This run uses the ASAP7 PDK with modified .lib files. The gates' delay, capacitance and power values were changed, so the results differ from those of the original ASAP7. The other PDK files (.lef, .gds, wire RC) are unchanged.

<file path="src/rtl/delay_pulse_analyzer.sv">
`default_nettype none
// ============================================================================
//  Module      : delay_pulse_analyzer
//  Description : Measures, per channel, the delay from the period marker t0 to
//                the first rising edge of a pulse input and that pulse's high
//                width. Results for each closed period are published as a
//                frame with a valid/ready handshake; frames that cannot be
//                delivered are counted as overruns.
//  Options     : DELAY_PULSE_ANALYZER_PERIOD_EN adds meas_period, the t0-to-t0
//                spacing in clocks, carried with each frame.
//  Revision    : 1.0 - initial release
// ============================================================================
module delay_pulse_analyzer #(
  parameter int NCHANNELS = 9,
  parameter int WIDTH     = 32
) (
  input  logic                       clk,
  input  logic                       reset,
  input  logic                       t0,
  input  logic [NCHANNELS-1:0]       pins,
  output logic [NCHANNELS*WIDTH-1:0] meas_delay,
  output logic [NCHANNELS*WIDTH-1:0] meas_width,
  output logic [NCHANNELS-1:0]       rise_seen,
  output logic [NCHANNELS-1:0]       fall_seen,
  output logic                       frame_valid,
  input  logic                       frame_ready,
`ifdef DELAY_PULSE_ANALYZER_PERIOD_EN
  output logic [WIDTH-1:0]           meas_period,
`endif
  output logic [7:0]                 overrun_count
);

  typedef enum logic [1:0] {
    S_IDLE = 2'd0,
    S_HIGH = 2'd1,
    S_DONE = 2'd2
  } state_t;

  // Elapsed counter: r_e holds last cycle's value, w_e is this cycle's value
  // (already zero when t0 is high), so captures see the post-load count.
  logic [WIDTH-1:0]           r_e;
  logic [WIDTH-1:0]           w_e;
  logic [NCHANNELS-1:0]       r_prev;
  logic [NCHANNELS-1:0]       w_rise;
  logic [NCHANNELS-1:0]       w_fall;
  logic                       r_started;
  logic                       w_close;
  logic                       w_accept;

  logic [NCHANNELS*WIDTH-1:0] w_snap_delay;
  logic [NCHANNELS*WIDTH-1:0] w_snap_width;
  logic [NCHANNELS-1:0]       w_snap_rise;
  logic [NCHANNELS-1:0]       w_snap_fall;

  logic [NCHANNELS*WIDTH-1:0] r_delay_o;
  logic [NCHANNELS*WIDTH-1:0] r_width_o;
  logic [NCHANNELS-1:0]       r_rise_o;
  logic [NCHANNELS-1:0]       r_fall_o;
  logic                       r_valid;
  logic [7:0]                 r_overrun;

  assign w_e      = t0 ? '0 : ((&r_e) ? r_e : r_e + WIDTH'(1));
  assign w_rise   = pins & ~r_prev;
  assign w_fall   = ~pins & r_prev;
  // Only a t0 after the opening one closes a period and produces a frame.
  assign w_close  = t0 & r_started;
  assign w_accept = r_valid & frame_ready;

  genvar gi;
  generate
    for (gi = 0; gi < NCHANNELS; gi++) begin : g_ch
      state_t           r_state;
      state_t           w_state_nx;
      logic [WIDTH-1:0] r_dly;
      logic [WIDTH-1:0] r_wid;
      logic [WIDTH-1:0] w_dly_nx;
      logic [WIDTH-1:0] w_wid_nx;

      // Channel state and captured delay/width registers.
      always_ff @(posedge clk) begin
        if (reset) begin
          r_state <= S_IDLE;
          r_dly   <= '0;
          r_wid   <= '0;
        end else begin
          r_state <= w_state_nx;
          r_dly   <= w_dly_nx;
          r_wid   <= w_wid_nx;
        end
      end

      // Next state: any t0 restarts from IDLE and still honours its own edge.
      always_comb begin
        w_state_nx = r_state;
        w_dly_nx   = r_dly;
        w_wid_nx   = r_wid;
        if (t0) begin
          if (w_rise[gi]) begin
            w_state_nx = S_HIGH;
            w_dly_nx   = w_e;
          end else begin
            w_state_nx = S_IDLE;
          end
        end else begin
          case (r_state)
            S_IDLE: begin
              if (w_rise[gi]) begin
                w_state_nx = S_HIGH;
                w_dly_nx   = w_e;
              end
            end
            S_HIGH: begin
              if (w_fall[gi]) begin
                w_state_nx = S_DONE;
                w_wid_nx   = w_e - r_dly;
              end
            end
            S_DONE:  w_state_nx = S_DONE;
            default: w_state_nx = S_IDLE;
          endcase
        end
      end

      // Stale captures are masked so idle/open channels report zero.
      assign w_snap_rise[gi] = (r_state != S_IDLE);
      assign w_snap_fall[gi] = (r_state == S_DONE);
      assign w_snap_delay[gi*WIDTH +: WIDTH] = (r_state != S_IDLE) ? r_dly : '0;
      assign w_snap_width[gi*WIDTH +: WIDTH] = (r_state == S_DONE) ? r_wid : '0;
    end
  endgenerate

`ifdef DELAY_PULSE_ANALYZER_PERIOD_EN
  logic [WIDTH-1:0] r_period_o;
`endif

  // Counter, edge history, frame snapshot, handshake and overrun tracking.
  always_ff @(posedge clk) begin
    if (reset) begin
      r_e        <= '0;
      r_prev     <= '0;
      r_started  <= 1'b0;
      r_delay_o  <= '0;
      r_width_o  <= '0;
      r_rise_o   <= '0;
      r_fall_o   <= '0;
      r_valid    <= 1'b0;
      r_overrun  <= '0;
`ifdef DELAY_PULSE_ANALYZER_PERIOD_EN
      r_period_o <= '0;
`endif
    end else begin
      r_e    <= w_e;
      r_prev <= pins;
      if (t0) begin
        r_started <= 1'b1;
      end
      if (w_close && (!r_valid || frame_ready)) begin
        // Output slot is free or being freed this cycle: take the new frame.
        r_delay_o  <= w_snap_delay;
        r_width_o  <= w_snap_width;
        r_rise_o   <= w_snap_rise;
        r_fall_o   <= w_snap_fall;
        r_valid    <= 1'b1;
`ifdef DELAY_PULSE_ANALYZER_PERIOD_EN
        r_period_o <= r_e + WIDTH'(1);
`endif
      end else begin
        if (w_close && (r_overrun != 8'hFF)) begin
          r_overrun <= r_overrun + 8'd1;
        end
        if (w_accept) begin
          r_valid <= 1'b0;
        end
      end
    end
  end

  assign meas_delay    = r_delay_o;
  assign meas_width    = r_width_o;
  assign rise_seen     = r_rise_o;
  assign fall_seen     = r_fall_o;
  assign frame_valid   = r_valid;
  assign overrun_count = r_overrun;
`ifdef DELAY_PULSE_ANALYZER_PERIOD_EN
  assign meas_period   = r_period_o;
`endif

endmodule
`default_nettype wire

</file>
<file path="config.mk">
export PLATFORM = asap7
export DESIGN_NAME = delay_pulse_analyzer
export DESIGN_NICKNAME = d
export VERILOG_FILES = /design/src/rtl/delay_pulse_analyzer.sv
export SDC_FILE = /design/constraint.sdc
export NUM_CORES = 2
export LEC_CHECK = 0
export BC_NLDM_LIB_FILES = /design/modified/asap7sc7p5t_AO_RVT_FF_nldm_211120.lib /design/modified/asap7sc7p5t_INVBUF_RVT_FF_nldm_220122.lib /design/modified/asap7sc7p5t_OA_RVT_FF_nldm_211120.lib /design/modified/asap7sc7p5t_SIMPLE_RVT_FF_nldm_211120.lib /design/modified/asap7sc7p5t_SEQ_RVT_FF_nldm_220123.lib
export BUFFER_PORTS_ARGS = -buffer_cell BUFx2_ASAP7_75t_R
export CAP_MARGIN = 20
export CORE_MARGIN = 0.75
export CORE_UTILIZATION = 60
export CORNER = BC
export CTS_CLUSTER_SIZE = 12
export DETAILED_ROUTE_END_ITERATION = 16
export PLACE_DENSITY = 0.84
export SLEW_MARGIN = 20
export SYNTH_ARGS = -nofsm -noshare
export SYNTH_HDL_FRONTEND = slang
export SYNTH_SLANG_ARGS = --single-unit
</file>
<file path="constraint.sdc">
# times in ps, capacitances in fF
create_clock -name clk -period 604 [get_ports clk]
set_clock_uncertainty 10 [all_clocks]
set_input_delay 30.2 -clock clk [delete_from_list [all_inputs] [get_ports clk]]
set_output_delay 30.2 -clock clk [all_outputs]
set_load 1 [all_outputs]
</file>
<file path="asap7_excerpts/config.mk">
# Some lines of asap7/config.mk
# A value set with ?= is a default, which the design's own settings replace.
export DONT_USE_CELLS          = *x1p*_ASAP7* *xp*_ASAP7*
export DONT_USE_CELLS          += SDF* ICG*
export IO_PLACER_H             ?= M4
export IO_PLACER_V             ?= M5
export PLACE_DENSITY ?= 0.60
export MIN_ROUTING_LAYER       ?= M2
export MIN_CLK_ROUTING_LAYER   ?= M4
export MAX_ROUTING_LAYER       ?= M7
</file>
<file path="asap7_excerpts/tech.lef">
# Some lines of asap7/lef/asap7_tech_1x_201209.lef
LAYER M2
  TYPE ROUTING ;
  DIRECTION HORIZONTAL ;
  WIDTH 0.018 ;
  PITCH 0.045 0.036 ;
END M2
LAYER M3
  TYPE ROUTING ;
  DIRECTION VERTICAL ;
  PITCH 0.036 ;
  WIDTH 0.018 ;
END M3
LAYER M4
  TYPE ROUTING ;
  DIRECTION HORIZONTAL ;
  PITCH 0.048 ;
  WIDTH 0.024 ;
END M4
LAYER M5
  TYPE ROUTING ;
  DIRECTION VERTICAL ;
  PITCH 0.048 ;
  WIDTH 0.024 ;
END M5
LAYER M6
  TYPE ROUTING ;
  DIRECTION HORIZONTAL ;
  PITCH 0.064 ;
  WIDTH 0.032 ;
END M6
LAYER M7
  TYPE ROUTING ;
  DIRECTION VERTICAL ;
  PITCH 0.064 ;
  WIDTH 0.032 ;
  TYPE ROUTING ;
  DIRECTION VERTICAL ;
END M7
# Some lines of asap7/lef/asap7sc7p5t_28_R_1x_220121a.lef
SITE asap7sc7p5t
  CLASS CORE ;
  SIZE 0.054 BY 0.270 ;
END asap7sc7p5t
</file>
<file path="asap7_excerpts/setRC.tcl">
# Some lines of asap7/setRC.tcl
# kohm/um and fF/um, for estimates until the routed wires are extracted.
set_layer_rc -layer M2 -resistance 4.62311E-02 -capacitance 1.84542E-01
set_layer_rc -layer M3 -resistance 3.63251E-02 -capacitance 1.53955E-01
set_layer_rc -layer M4 -resistance 2.03083E-02 -capacitance 1.89434E-01
set_layer_rc -layer M5 -resistance 1.93005E-02 -capacitance 1.71593E-01
set_layer_rc -layer M6 -resistance 1.18619E-02 -capacitance 1.76146E-01
set_layer_rc -layer M7 -resistance 1.25311E-02 -capacitance 1.47030E-01
set_wire_rc -signal -resistance 3.23151E-02 -capacitance 1.73323E-01
set_wire_rc -clock -resistance 5.13971E-02 -capacitance 1.44549E-01
</file>
<file path="asap7_excerpts/modified/cells.lib">
/* modified .lib: these are not the original PDK's values */
/* An excerpt, not the whole library; the values are the modified ones that the flow read. It holds,
   for a selection of cell families, the type with the most total area after synthesis. It also
   covers part of the worst setup path after layout. Some of that path's arcs have their delay
   table, with only the index points near the path's slews and loads. Where several tables fit an
   arc's edges, the slowest sets its delay; tables that set no delay on this path are left out.
   Further tables are examples, with their first few index points only. Units and nominal
   conditions, the same in each file, are given once. Everything else is left out. */
/* /design/modified/asap7sc7p5t_AO_RVT_FF_nldm_211120.lib (modified) */
library (asap7sc7p5t_AO_RVT_FF_nldm_211120) {
  delay_model : table_lookup;
  capacitive_load_unit (1,ff);
  leakage_power_unit : "1pW";
  time_unit : "1ps";
  voltage_unit : "1V";
  nom_voltage : 0.77;
  lu_table_template (delay_template_7x7_x1) {
    variable_1 : input_net_transition;
    variable_2 : total_output_net_capacitance;
  }
  cell (AO21x1_ASAP7_75t_R) {
    area : 0.08748;
    leakage_power () {
      value : 114.001;
    }
    pin (Y) {
      direction : output;
      function : "(A1 * A2) + (B)";
    }
    pin (A1) {
      direction : input;
      capacitance : 0.527007;
    }
    pin (A2) {
      direction : input;
      capacitance : 0.539047;
    }
    pin (B) {
      direction : input;
      capacitance : 0.539294;
    }
  }
  cell (AO32x1_ASAP7_75t_R) {
    area : 0.11664;
    pin (Y) {
      direction : output;
      function : "(A1 * A2 * A3) + (B1 * B2)";
      timing () {
        related_pin : "B1";
        timing_sense : positive_unate;
        timing_type : combinational;
        when : "(A1 * A2 * !A3 * B2)";
        cell_rise (delay_template_7x7_x1) {
          index_1 ("5, 10, 20");
          index_2 ("0.72, 1.44, 2.88");
          values ( \
            "12.9613, 15.102, 18.6756", \
            "14.1089, 16.2451, 19.8223", \
            "16.1635, 18.2959, 21.8703" \
          );
        }
      }
    }
    pin (A1) {
      direction : input;
      capacitance : 0.472543;
    }
    pin (A2) {
      direction : input;
      capacitance : 0.399276;
    }
    pin (A3) {
      direction : input;
      capacitance : 0.439831;
    }
    pin (B1) {
      direction : input;
      capacitance : 0.413023;
    }
    pin (B2) {
      direction : input;
      capacitance : 0.376626;
    }
  }
}
/* /design/modified/asap7sc7p5t_INVBUF_RVT_FF_nldm_220122.lib (modified) */
library (asap7sc7p5t_INVBUF_RVT_FF_nldm_211120) {
  lu_table_template (delay_template_7x7_x1) {
    variable_1 : input_net_transition;
    variable_2 : total_output_net_capacitance;
  }
  cell (BUFx2_ASAP7_75t_R) {
    area : 0.0729;
    leakage_power () {
      value : 79.1505;
    }
    pin (Y) {
      direction : output;
      function : "A";
    }
    pin (A) {
      direction : input;
      capacitance : 0.467404;
    }
  }
  cell (BUFx3_ASAP7_75t_R) {
    area : 0.08748;
    pin (Y) {
      direction : output;
      function : "A";
      timing () {
        related_pin : "A";
        timing_sense : positive_unate;
        timing_type : combinational;
        cell_fall (delay_template_7x7_x1) {
          index_1 ("80, 160");
          index_2 ("5.76, 11.52, 23.04");
          values ( \
            "28.2037, 32.5228, 40.4313", \
            "36.2462, 40.8024, 48.7589" \
          );
        }
      }
    }
    pin (A) {
      direction : input;
      capacitance : 0.561746;
    }
  }
  cell (INVx1_ASAP7_75t_R) {
    area : 0.04374;
    leakage_power () {
      value : 38.161;
    }
    pin (Y) {
      direction : output;
      function : "!A";
      timing () {
        related_pin : "A";
        timing_sense : negative_unate;
        timing_type : combinational;
        cell_fall (delay_template_7x7_x1) {
          index_1 ("20, 40, 80");
          index_2 ("5.76, 11.52, 23.04");
          values ( \
            "23.5866, 38.2233, 67.7497", \
            "30.2474, 45.4067, 74.8937", \
            "39.5459, 58.8689, 88.9295" \
          );
        }
      }
    }
    pin (A) {
      direction : input;
      capacitance : 0.60167;
    }
  }
}
/* /design/modified/asap7sc7p5t_OA_RVT_FF_nldm_211120.lib (modified) */
library (asap7sc7p5t_OA_RVT_FF_nldm_211120) {
  lu_table_template (delay_template_7x7_x1) {
    variable_1 : input_net_transition;
    variable_2 : total_output_net_capacitance;
  }
  power_lut_template (power_template_7x7_x1) {
    variable_1 : input_transition_time;
    variable_2 : total_output_net_capacitance;
  }
  cell (OA211x2_ASAP7_75t_R) {
    area : 0.11664;
    pin (Y) {
      direction : output;
      function : "(A1 * B * C) + (A2 * B * C)";
      timing () {
        related_pin : "B";
        timing_sense : positive_unate;
        timing_type : combinational;
        when : "(A1 * A2 * C)";
        cell_fall (delay_template_7x7_x1) {
          index_1 ("5, 10");
          index_2 ("1.44, 2.88, 5.76");
          values ( \
            "28.6394, 31.8638, 36.9856", \
            "30.413, 33.6337, 38.7673" \
          );
        }
      }
    }
    pin (A1) {
      direction : input;
      capacitance : 0.492461;
    }
    pin (A2) {
      direction : input;
      capacitance : 0.519081;
    }
    pin (B) {
      direction : input;
      capacitance : 0.397685;
    }
    pin (C) {
      direction : input;
      capacitance : 0.407008;
    }
  }
  cell (OAI22x1_ASAP7_75t_R) {
    area : 0.1458;
    leakage_power () {
      value : 186.121;
    }
    pin (Y) {
      direction : output;
      function : "(!A1 * !A2) + (!B1 * !B2)";
      internal_power () {
        related_pin : "B2";
        when : "(!A1 * A2 * !B1)";
        rise_power (power_template_7x7_x1) {
          index_1 ("5, 10");
          index_2 ("0.72, 1.44");
          values ( \
            "0.831752, 0.83396", \
            "0.817499, 0.818181" \
          );
        }
      }
    }
    pin (A1) {
      direction : input;
      capacitance : 1.08985;
    }
    pin (A2) {
      direction : input;
      capacitance : 1.21502;
    }
    pin (B1) {
      direction : input;
      capacitance : 1.00499;
    }
    pin (B2) {
      direction : input;
      capacitance : 1.13683;
    }
  }
}
/* /design/modified/asap7sc7p5t_SIMPLE_RVT_FF_nldm_211120.lib (modified) */
library (asap7sc7p5t_SIMPLE_RVT_FF_nldm_250407) {
  lu_table_template (delay_template_7x7) {
    variable_1 : input_net_transition;
    variable_2 : total_output_net_capacitance;
  }
  power_lut_template (power_template_7x7) {
    variable_1 : input_transition_time;
    variable_2 : total_output_net_capacitance;
  }
  cell (AND2x2_ASAP7_75t_R) {
    area : 0.08748;
    cell_leakage_power : 146.223;
    leakage_power () {
      value : 146.223;
    }
    pin (Y) {
      direction : output;
      function : "(A * B)";
      internal_power () {
        related_pin : "B";
        rise_power (power_template_7x7) {
          index_1 ("5, 10");
          index_2 ("1.44, 2.88, 5.76");
          values ( \
            "0.577474, 0.596758, 0.615319", \
            "0.568742, 0.585598, 0.606037" \
          );
        }
      }
    }
    pin (A) {
      direction : input;
      capacitance : 0.469387;
    }
    pin (B) {
      direction : input;
      capacitance : 0.478919;
    }
  }
  cell (AND3x2_ASAP7_75t_R) {
    area : 0.10206;
    pin (Y) {
      direction : output;
      function : "(A * B * C)";
      timing () {
        related_pin : "B";
        timing_sense : positive_unate;
        timing_type : combinational;
        cell_rise (delay_template_7x7) {
          index_1 ("20, 40, 80, 160");
          index_2 ("1.44, 2.88");
          values ( \
            "26.2777, 29.558", \
            "29.9902, 33.3346", \
            "35.4605, 38.8835", \
            "43.1629, 46.762" \
          );
        }
      }
    }
    pin (A) {
      direction : input;
      capacitance : 0.542925;
    }
    pin (B) {
      direction : input;
      capacitance : 0.508238;
    }
    pin (C) {
      direction : input;
      capacitance : 0.53578;
    }
  }
  cell (MAJx2_ASAP7_75t_R) {
    area : 0.13122;
    cell_leakage_power : 211.813;
    leakage_power () {
      value : 211.813;
    }
    pin (Y) {
      direction : output;
      function : "(A * B) + (A * C) + (B * C)";
      timing () {
        related_pin : "B";
        timing_sense : positive_unate;
        timing_type : combinational;
        when : "(!A * C)";
        cell_rise (delay_template_7x7) {
          index_1 ("40, 80, 160, 320");
          index_2 ("1.44, 2.88, 5.76");
          values ( \
            "32.0448, 35.1751, 40.5201", \
            "38.8522, 42.0238, 47.3491", \
            "47.6889, 51.1166, 56.5849", \
            "58.9181, 62.7627, 68.5582" \
          );
        }
      }
    }
    pin (A) {
      direction : input;
      capacitance : 0.772304;
    }
    pin (B) {
      direction : input;
      capacitance : 1.46332;
    }
    pin (C) {
      direction : input;
      capacitance : 1.26016;
    }
  }
  cell (NAND2x1_ASAP7_75t_R) {
    area : 0.08748;
    cell_leakage_power : 86.1669;
    leakage_power () {
      value : 86.1669;
    }
    pin (Y) {
      direction : output;
      function : "(!A) + (!B)";
      timing () {
        related_pin : "A";
        timing_sense : negative_unate;
        timing_type : combinational;
        cell_rise (delay_template_7x7) {
          index_1 ("5, 10, 20");
          index_2 ("0.72, 1.44");
          values ( \
            "4.88561, 6.14704", \
            "5.91821, 7.18717", \
            "7.74541, 9.25527" \
          );
        }
      }
    }
    pin (A) {
      direction : input;
      capacitance : 1.31636;
    }
    pin (B) {
      direction : input;
      capacitance : 1.31827;
    }
  }
  cell (NOR2x1_ASAP7_75t_R) {
    area : 0.08748;
    cell_leakage_power : 41.7443;
    leakage_power () {
      value : 41.7443;
    }
    pin (Y) {
      direction : output;
      function : "(!A * !B)";
    }
    pin (A) {
      direction : input;
      capacitance : 1.25286;
    }
    pin (B) {
      direction : input;
      capacitance : 1.26982;
    }
  }
  cell (NOR3x2_ASAP7_75t_R) {
    area : 0.2916;
    pin (Y) {
      direction : output;
      function : "(!A * !B * !C)";
      timing () {
        related_pin : "A";
        timing_sense : negative_unate;
        timing_type : combinational;
        cell_rise (delay_template_7x7) {
          index_1 ("40, 80, 160");
          index_2 ("11.52, 23.04");
          values ( \
            "19.7991, 29.8007", \
            "25.106, 37.2753", \
            "31.8696, 47.654" \
          );
        }
      }
    }
    pin (A) {
      direction : input;
      capacitance : 3.33554;
    }
    pin (B) {
      direction : input;
      capacitance : 3.26076;
    }
    pin (C) {
      direction : input;
      capacitance : 3.02666;
    }
  }
  cell (OR3x1_ASAP7_75t_R) {
    area : 0.08748;
    cell_leakage_power : 55.3331;
    leakage_power () {
      value : 55.3331;
    }
    pin (Y) {
      direction : output;
      function : "(A) + (B) + (C)";
    }
    pin (A) {
      direction : input;
      capacitance : 0.575252;
    }
    pin (B) {
      direction : input;
      capacitance : 0.539605;
    }
    pin (C) {
      direction : input;
      capacitance : 0.568716;
    }
  }
  cell (OR5x2_ASAP7_75t_R) {
    area : 0.13122;
    pin (Y) {
      direction : output;
      function : "(A) + (B) + (C) + (D) + (E)";
      timing () {
        related_pin : "B";
        timing_sense : positive_unate;
        timing_type : combinational;
        cell_fall (delay_template_7x7) {
          index_1 ("40, 80, 160");
          index_2 ("11.52, 23.04, 46.08");
          values ( \
            "38.9425, 48.9098, 66.8947", \
            "43.9369, 54.0154, 72.0506", \
            "51.7236, 61.887, 80.1478" \
          );
        }
      }
    }
    pin (A) {
      direction : input;
      capacitance : 0.499191;
    }
    pin (B) {
      direction : input;
      capacitance : 0.459838;
    }
    pin (C) {
      direction : input;
      capacitance : 0.458088;
    }
    pin (D) {
      direction : input;
      capacitance : 0.457978;
    }
    pin (E) {
      direction : input;
      capacitance : 0.494915;
    }
  }
  cell (XNOR2x2_ASAP7_75t_R) {
    area : 0.16038;
    cell_leakage_power : 185.238;
    leakage_power () {
      value : 185.238;
    }
    pin (Y) {
      direction : output;
      function : "(A * B) + (!A * !B)";
      timing () {
        related_pin : "A";
        timing_sense : non_unate;
        timing_type : combinational;
        cell_rise (delay_template_7x7) {
          index_1 ("5, 10");
          index_2 ("1.44, 2.88");
          values ( \
            "18.0397, 20.0123", \
            "19.0449, 21.0222" \
          );
        }
      }
    }
    pin (A) {
      direction : input;
      capacitance : 1.30951;
    }
    pin (B) {
      direction : input;
      capacitance : 1.22735;
    }
  }
}
/* /design/modified/asap7sc7p5t_SEQ_RVT_FF_nldm_220123.lib (modified) */
library (asap7sc7p5t_SEQ_RVT_FF_nldm_220123) {
  lu_table_template (delay_template_7x7) {
    variable_1 : input_net_transition;
    variable_2 : total_output_net_capacitance;
  }
  power_lut_template (passive_power_template_7x1) {
    variable_1 : input_transition_time;
  }
  cell (DFFHQNx1_ASAP7_75t_R) {
    area : 0.2916;
    leakage_power () {
      value : 143.163;
    }
    pin (QN) {
      direction : output;
      function : "IQN";
      timing () {
        related_pin : "CLK";
        timing_sense : non_unate;
        timing_type : rising_edge;
        cell_fall (delay_template_7x7) {
          index_1 ("5, 10, 20");
          index_2 ("11.52, 23.04");
          values ( \
            "41.078, 58.2501", \
            "42.0316, 59.2141", \
            "43.7598, 60.9239" \
          );
        }
      }
    }
    pin (CLK) {
      direction : input;
      capacitance : 0.568991;
      internal_power () {
        when : "(!D * !QN)";
        fall_power (passive_power_template_7x1) {
          index_1 ("5, 10, 20");
          values ( \
            "0.810231, 0.803691, 0.79787" \
          );
        }
      }
    }
    pin (D) {
      direction : input;
      capacitance : 0.677272;
    }
    ff (IQN,IQNN) {
      clocked_on : "CLK";
      next_state : "!D";
    }
  }
}
</file>
The following results are with the modified .lib, not the original.
== Word level (Yosys, flattened, before mapping) ==
Index checks and enable logic that the tools add are counted.
Storage, ports and cells
  bits in writable memories: 0
  bits of input ports: 13
  output and inout port bits: 603
  memories kept: 0
  latch bits: 0
  ROM bits: 0
  logic and storage cells: 238
  flip-flop bits (word level): 1239
Operators by class
  magnitude comparators: 0
  reductions and logical operators: 52
  equality and inequality tests: 37
  add/sub/neg operators: 11
  bitwise operators: 8
  shift-type cells: 0
  divide/modulo/power cells: 0
  mux-type cells: 94
  $mul: 0
Operators with widths (number)
  $mux W32: 47
  $sub A32 B32 Y32: 9
  $mux W2: 27
  $ne A3 B3 Y1 const B: 18
  $pmux W2 S3: 9
  $reduce_bool A2 Y1: 19
  $add A32 B1 Y32 const B: 1
  $reduce_and A32 Y1: 1
  $reduce_and A3 Y1: 9
  $reduce_and A2 Y1: 10
  $and A9 B9 Y9: 2
  $eq A2 B1 Y1 const B: 9
  $eq A2 B2 Y1 const B: 9
  $logic_not A2 Y1: 9
  $not A9 Y9: 2
  $mux W1: 11
  $add A8 B1 Y8 const B: 1
  $ne A8 B8 Y1 const B: 1
  $and A1 B1 Y1: 2
  $logic_and A1 B1 Y1: 2
  $not A1 Y1: 2
  $logic_not A1 Y1: 1
  $logic_or A1 B1 Y1: 1

== Longest topological paths before layout ==
  depth in word-level cells: 6
  depth in mapped cells: 27
  mapped depth without buffers: 16

== Worst setup path after synthesis ==
No wires, ideal clock.
  kind: input port to flip-flop
  start point: input port t0
  end point: register g_ch[6].r_wid[30]
  setup time: 9.6 ps
  path slack: 34.5 ps
  data arrival time: 549.9 ps
  required time: 584.4 ps
  stages on the path: 22
  path through: BUFx2 > INVx1 > BUFx2 > BUFx2 > BUFx2 > BUFx2 > BUFx2 > BUFx2 > BUFx2 > OA21x2 > BUFx2 > INVx1 > FAx1 > MAJx2 > OR2x2 > AO32x1 > AO221x1 > AO21x1 > AND4x2 > OA31x2 > OA21x2 > OA31x2
On the way
  cells in the longest elaborated chain, start to end: 2
  elaborated cells between the ends (all ways): 4
  classes of those cells: add/sub (1); mux (1); bitwise (1); reduce/logical (1)
RTL lines
  from (decl): RTL line 19  | input logic t0,
  $mux W32 / $not A1 Y1 (equally long branches)
  $sub A32 B32 Y32 / $reduce_and A3 Y1 (equally long branches)
  to (signal assigned): RTL line 88  | r_wid <= w_wid_nx;
  to (decl): RTL line 75  | logic [WIDTH-1:0] r_wid;
Parallel ways exist; a longest one is shown, timed or not.
A chain may end at the register's enable or synchronous reset.

== Final worst setup path ==
  start point: register r_e[1]
  end point: register g_ch[4].r_wid[28]
On the way
  cells in the longest elaborated chain, start to end: 4
  elaborated cells between the ends (all ways): 5
  classes of those cells: add/sub (2); mux (2); reduce/logical (1)
RTL lines
  from (decl): RTL line 41  | logic [WIDTH-1:0] r_e;
  from (signal assigned): RTL line 152  | r_e <= w_e;
  $add A32 B1 Y32 / $reduce_and A32 Y1 (equally long branches): RTL line 62  | assign w_e = t0 ? '0 : ((&r_e) ? r_e : r_e + WIDTH'(1));
  $mux W32 (*) (2 in series): RTL line 62
  $sub A32 B32 Y32 (*): RTL line 115  | w_wid_nx = w_e - r_dly;
  to (signal assigned): RTL line 88
  to (decl): RTL line 75
Mark *: on every way between the ends. The rest lies on a longest branch, timed or not.

== Cells and area after synthesis, for the excerpt's cell types ==
Instances and area
  DFFHQNx1: number 1239, area of all instances 361.292 um^2
  OAI22x1: number 579, area of all instances 84.418 um^2
  AND2x2: number 870, area of all instances 76.108 um^2
  OA211x2: number 574, area of all instances 66.951 um^2
  BUFx2: number 864, area of all instances 62.986 um^2
  XNOR2x2: number 376, area of all instances 60.303 um^2
  NAND2x1: number 631, area of all instances 55.200 um^2
  AO21x1: number 429, area of all instances 37.529 um^2
  INVx1: number 786, area of all instances 34.380 um^2
  MAJx2: number 213, area of all instances 27.950 um^2
  OR3x1: number 219, area of all instances 19.158 um^2
  NOR2x1: number 138, area of all instances 12.072 um^2
  AO32x1: number 78, area of all instances 9.098 um^2
  BUFx3: number 53, area of all instances 4.636 um^2
  NOR3x2: number 2, area of all instances 0.583 um^2
  OR5x2: number 1, area of all instances 0.131 um^2
  AND3x2: number 1, area of all instances 0.102 um^2
  types not in the excerpt (38): number 1610, area of all instances 203.056 um^2
  total: number 8663, area of all instances 1115.953 um^2

== Slew, load and delay along the final worst setup path ==
Loads are pin plus wire capacitance. Wire resistance can move a delay away from a plain table lookup.
Start of the path
  kind: flip-flop to flip-flop
  clock arrival at the launching flip-flop: 76.3 ps
Arcs
  DFFHQNx1: arc CLK->QN, transitions rise->fall, wire delay to the input 0.0 ps, slew at the input 8.6 ps, output load 14.68 fF, cell delay 45.7 ps
  OR5x2: arc B->Y, transitions fall->fall, wire delay to the input 1.1 ps, slew at the input 53.7 ps, output load 31.54 fF, cell delay 50.4 ps
  NOR3x2: arc A->Y, transitions fall->rise, wire delay to the input 12.6 ps, slew at the input 74.7 ps, output load 15.27 fF, cell delay 27.4 ps
  AND3x2: arc B->Y, transitions rise->rise, wire delay to the input 2.2 ps, slew at the input 44.1 ps, output load 2.73 fF, cell delay 33.5 ps
  OA21x2: arc A1->Y, transitions rise->rise, wire delay to the input 0.1 ps, slew at the input 16.7 ps, output load 8.49 fF, cell delay 32.4 ps
  INVx1: arc A->Y, transitions rise->fall, wire delay to the input 2.0 ps, slew at the input 36.0 ps, output load 15.18 fF, cell delay 50.9 ps
  BUFx3: arc A->Y, transitions fall->fall, wire delay to the input 2.0 ps, slew at the input 94.2 ps, output load 12.31 fF, cell delay 31.6 ps
  FAx1: arc A->CON, transitions fall->rise, wire delay to the input 5.5 ps, slew at the input 29.7 ps, output load 4.86 fF, cell delay 49.6 ps
  MAJx2: arc B->Y, transitions rise->rise, wire delay to the input 0.4 ps, slew at the input 84.9 ps, output load 0.59 fF, cell delay 37.5 ps
  OR2x2: arc B->Y, transitions rise->rise, wire delay to the input 0.0 ps, slew at the input 10.0 ps, output load 0.52 fF, cell delay 8.7 ps
  AO32x1: arc B1->Y, transitions rise->rise, wire delay to the input 0.0 ps, slew at the input 5.0 ps, output load 2.04 fF, cell delay 16.5 ps
  AO32x1: arc A3->Y, transitions rise->rise, wire delay to the input 0.2 ps, slew at the input 14.1 ps, output load 4.07 fF, cell delay 21.5 ps
  AO31x2: arc A3->Y, transitions rise->rise, wire delay to the input 1.3 ps, slew at the input 25.1 ps, output load 3.15 fF, cell delay 16.2 ps
  AOI211x1: arc A1->Y, transitions rise->fall, wire delay to the input 0.3 ps, slew at the input 11.6 ps, output load 5.43 fF, cell delay 23.4 ps
  OA31x2: arc A3->Y, transitions fall->fall, wire delay to the input 2.4 ps, slew at the input 46.7 ps, output load 2.24 fF, cell delay 29.9 ps
  OR2x2: arc A->Y, transitions fall->fall, wire delay to the input 0.2 ps, slew at the input 13.4 ps, output load 0.54 fF, cell delay 10.9 ps
  OA211x2: arc B->Y, transitions fall->fall, wire delay to the input 0.0 ps, slew at the input 3.7 ps, output load 0.72 fF, cell delay 26.6 ps
End of the path
  data arrival time: 619.2 ps
  required time: 657.9 ps
  path slack: 38.7 ps

The following results are with the modified .lib, not the original.
==> impl_metrics.env <==
export IMPL_nets=8666
export IMPL_path_clk_slew_ps=9
export IMPL_placedInstanceArea_sq_um=1121
export IMPL_dp_hpwl_um=25250
export IMPL_ys_ff_latch=1239
export IMPL_grt_util_all_layers=0.1960
export IMPL_numCtsBuffers=113
export IMPL_syn_area_sq_um=1116
export IMPL_cp_max_fo=30
export IMPL_grt_max_degree=197
export IMPL_crit_arrival_ps=619
export IMPL_fin_util=0.6360
export IMPL_grt_overflow_total=0
export IMPL_synthArstFlopShare=0
export IMPL_cap_violations=0
export IMPL_viasPerCell=9.618
export IMPL_layout_drive_gt1_share=0.4130
export IMPL_critPathCaptureType="flip-flop"
export IMPL_die_h_um=44.63
export IMPL_relSlewSlack=0.00009871
export IMPL_critical_path_class="reg -> reg"
export IMPL_hold_path_class="in -> reg"
export IMPL_p_per_area_nw_per_um2=7941
export IMPL_post_route_period_util=0.9359
export IMPL_rows=159
export IMPL_fin_setup_tns_ps=0
export IMPL_power_leakage_uw=1.010
export IMPL_io_pins=616
export IMPL_final_area_sq_um=1177
export IMPL_die_width_um=44.63
export IMPL_hold_violations=0
export IMPL_synth_nets=8685
export IMPL_ctsRootBufferMaster="BUFx16f"
export IMPL_run_status="completed"
export IMPL_worst_setup_path_start_kind="flip-flop"
export IMPL_layout_commonest_cell="DFFHQNx1"
export IMPL_place_congestion=0.7100
export IMPL_max_freq_mhz=1769
export IMPL_num_vias=87040
export IMPL_syn_inst=8663
export IMPL_htree_levels=3
export IMPL_drc=0
export IMPL_yosysSeqAreaShare=0.3238
export IMPL_yosysUniqueCellTypes=55
export IMPL_dieArea_sq_um=1991
export IMPL_cts_sinks=1239
export IMPL_cts_tree="built"
export IMPL_tightest_slew_ps=320.0
export IMPL_core_area_sq_um=1850
export IMPL_setup_violations=0
export IMPL_drtIter0Drc=2811
export IMPL_ys_warn_count=1
export IMPL_cts_path_max_buffers=3
export IMPL_clkLatencyLatePin_ps=78
export IMPL_finalCriticalPeriod_ps=565.3
export IMPL_rsz0062_at_grt="false"
export IMPL_cp_required_ps=658
export IMPL_post_drt_wl_per_cell_um=3.791
export IMPL_cts_setup_buffers=0
export IMPL_post_cts_resized=0
export IMPL_dp_cells=8876
export IMPL_syn_to_final_growth_pct=5.435
export IMPL_start_util=0.6032
export IMPL_diodes=0
export IMPL_synth_top_flop_cell="DFFHQNx1"
export IMPL_syn_avg_cell_area_sq_um=0.1288
export IMPL_peakVddDrop_mv=5.880
export IMPL_first_global_vias=75140
export IMPL_drt_first_pass_iters=6
export IMPL_ant_nets=0
export IMPL_portBuffers=615
export IMPL_most_common_layout_cells="1239 x DFFHQNx1, 870 x AND2x2, 784 x INVx1"
export IMPL_slew_viol_final=0
export IMPL_grt_pass1_wl_um=47700
export IMPL_layout_cells_non_filler=9050
export IMPL_wirelength_um=34310
==> timing repair <==
action,CTS,global route
hold buffers,49,0
setup endpoints to repair,0,0
hold endpoints to repair,98,0
==> stage by stage <==
step                total power, uW  hold slack (ps)  worst slack (ps)
floorplan                      5025            20.22             34.49
global placement               5146            21.16             75.67
detailed placement             5166            21.08             68.05
CTS                            9288           0.5594             54.72
global route                   9444            6.646             38.71
finish                         9343            5.440             38.74
==> worst max-delay path, stage by stage, from the launching register on <==
cell      delay [ps]
DFFHQNx1          46
OR5x2             50
NOR3x2            27
AND3x2            33
OA21x2            32
INVx1             51
BUFx3             32
FAx1              50
MAJx2             38
OR2x2              9
AO32x1            17
AO32x1            22
AO31x2            16
AOI211x1          23
OA31x2            30
OR2x2             11
OA211x2           27
==> report_power, final <==
part           internal, uW  switching (uW)  leakage, uW
clock network          2960            1240       0.0479
registers              3560             183        0.193
logic                   731             659        0.769
==> area by class of cell <==
class,count,area [sq um]
multi-input combinational,5689,648.4
timing repair buffer,815,69.87
sequential,1239,361.3
inverter,786,34.44
clock inverter,8,1.706
clock buffer,115,49.25
fill,8780,673.3
tap,398,11.61
==> cells in the mapped netlist (5+ instances only) <==
library cell / instances / area share
INVx1: 786 / 0.031
NAND3x1: 26 / 0.0037
MAJx2: 213 / 0.025
XOR2x2: 81 / 0.012
AOI22x1: 9 / 0.0012
AO22x1: 33 / 0.0039
AOI211x1: 48 / 0.0075
OA211x2: 574 / 0.060
NOR2x1: 138 / 0.011
AND5x1: 22 / 0.0023
AND2x2: 870 / 0.068
AO211x2: 20 / 0.0042
OA31x2: 48 / 0.0094
OA22x2: 11 / 0.0014
OAI21x1: 76 / 0.0079
OR3x1: 219 / 0.017
BUFx2: 864 / 0.056
FAx1: 9 / 0.0016
AO32x1: 78 / 0.0082
BUFx4: 12 / 0.0011
AND4x1: 149 / 0.014
BUFx3: 53 / 0.0042
NAND2x1: 631 / 0.049
AND3x1: 192 / 0.015
AO21x1: 429 / 0.034
XNOR2x2: 376 / 0.054
AO221x1: 81 / 0.011
OAI22x1: 579 / 0.076
NOR3x1: 25 / 0.0036
OR5x1: 26 / 0.0027
OR2x2: 130 / 0.010
AOI221x1: 15 / 0.0027
DFFHQNx1: 1239 / 0.32
OA221x2: 6 / 0.0013
OR4x1: 116 / 0.011
BUFx6f: 12 / 0.0016
AOI21x1: 156 / 0.016
AO31x2: 67 / 0.014
BUFx4f: 5 / 0.00052
OA21x2: 212 / 0.019
==> worst paths after layout <==
path | start | to | slack (ps) | cells past startpoint
max | r_e[1] | g_ch[4].r_wid[28] | 39 | 16
min | frame_ready | overrun_count[0] | 5 | 7
max reg2reg | r_e[1] | g_ch[4].r_wid[28] | 39 | 16
min reg2reg | overrun_count[7] | overrun_count[6] | 20 | 2
==> kinds of logic (layout without fill, tap and decap cells) <==
logic type,after synthesis,in the layout,synth area share
AOI/OAI and AO/OA,2453,2453,0.2788
xor gates and xnor gates,458,458,0.06583
adders and majority gates,222,222,0.02669
buffers and inverters,1735,1724,0.09530
DFF,1239,1239,0.3238
and+or+nand+nor,2556,2556,0.2096
==> registers in the layout (all words and copies together), names as in the netlist <==
register	cells
r_started	1
meas_width	288
r_prev	9
overrun_count	8
r_e	32
g_ch.r_wid	288
meas_delay	288
g_ch.r_dly	288
g_ch.r_state	18
rise_seen	9
frame_valid	1
fall_seen	9
==> metal layers <==
metal | vias up | GRT usage | wire length [um]
M6 | 17 | 0.004686 | 235
M4 | 1724 | 0.1094 | 6366
M3 | 9380 | 0.3697 | 15390
M1 | 29800 | - | -
M7 | - | 0.003150 | 67
M2 | 45940 | 0.4126 | 10190
M5 | 173 | 0.07156 | 2053
Power figures use the tool's default switching activity.
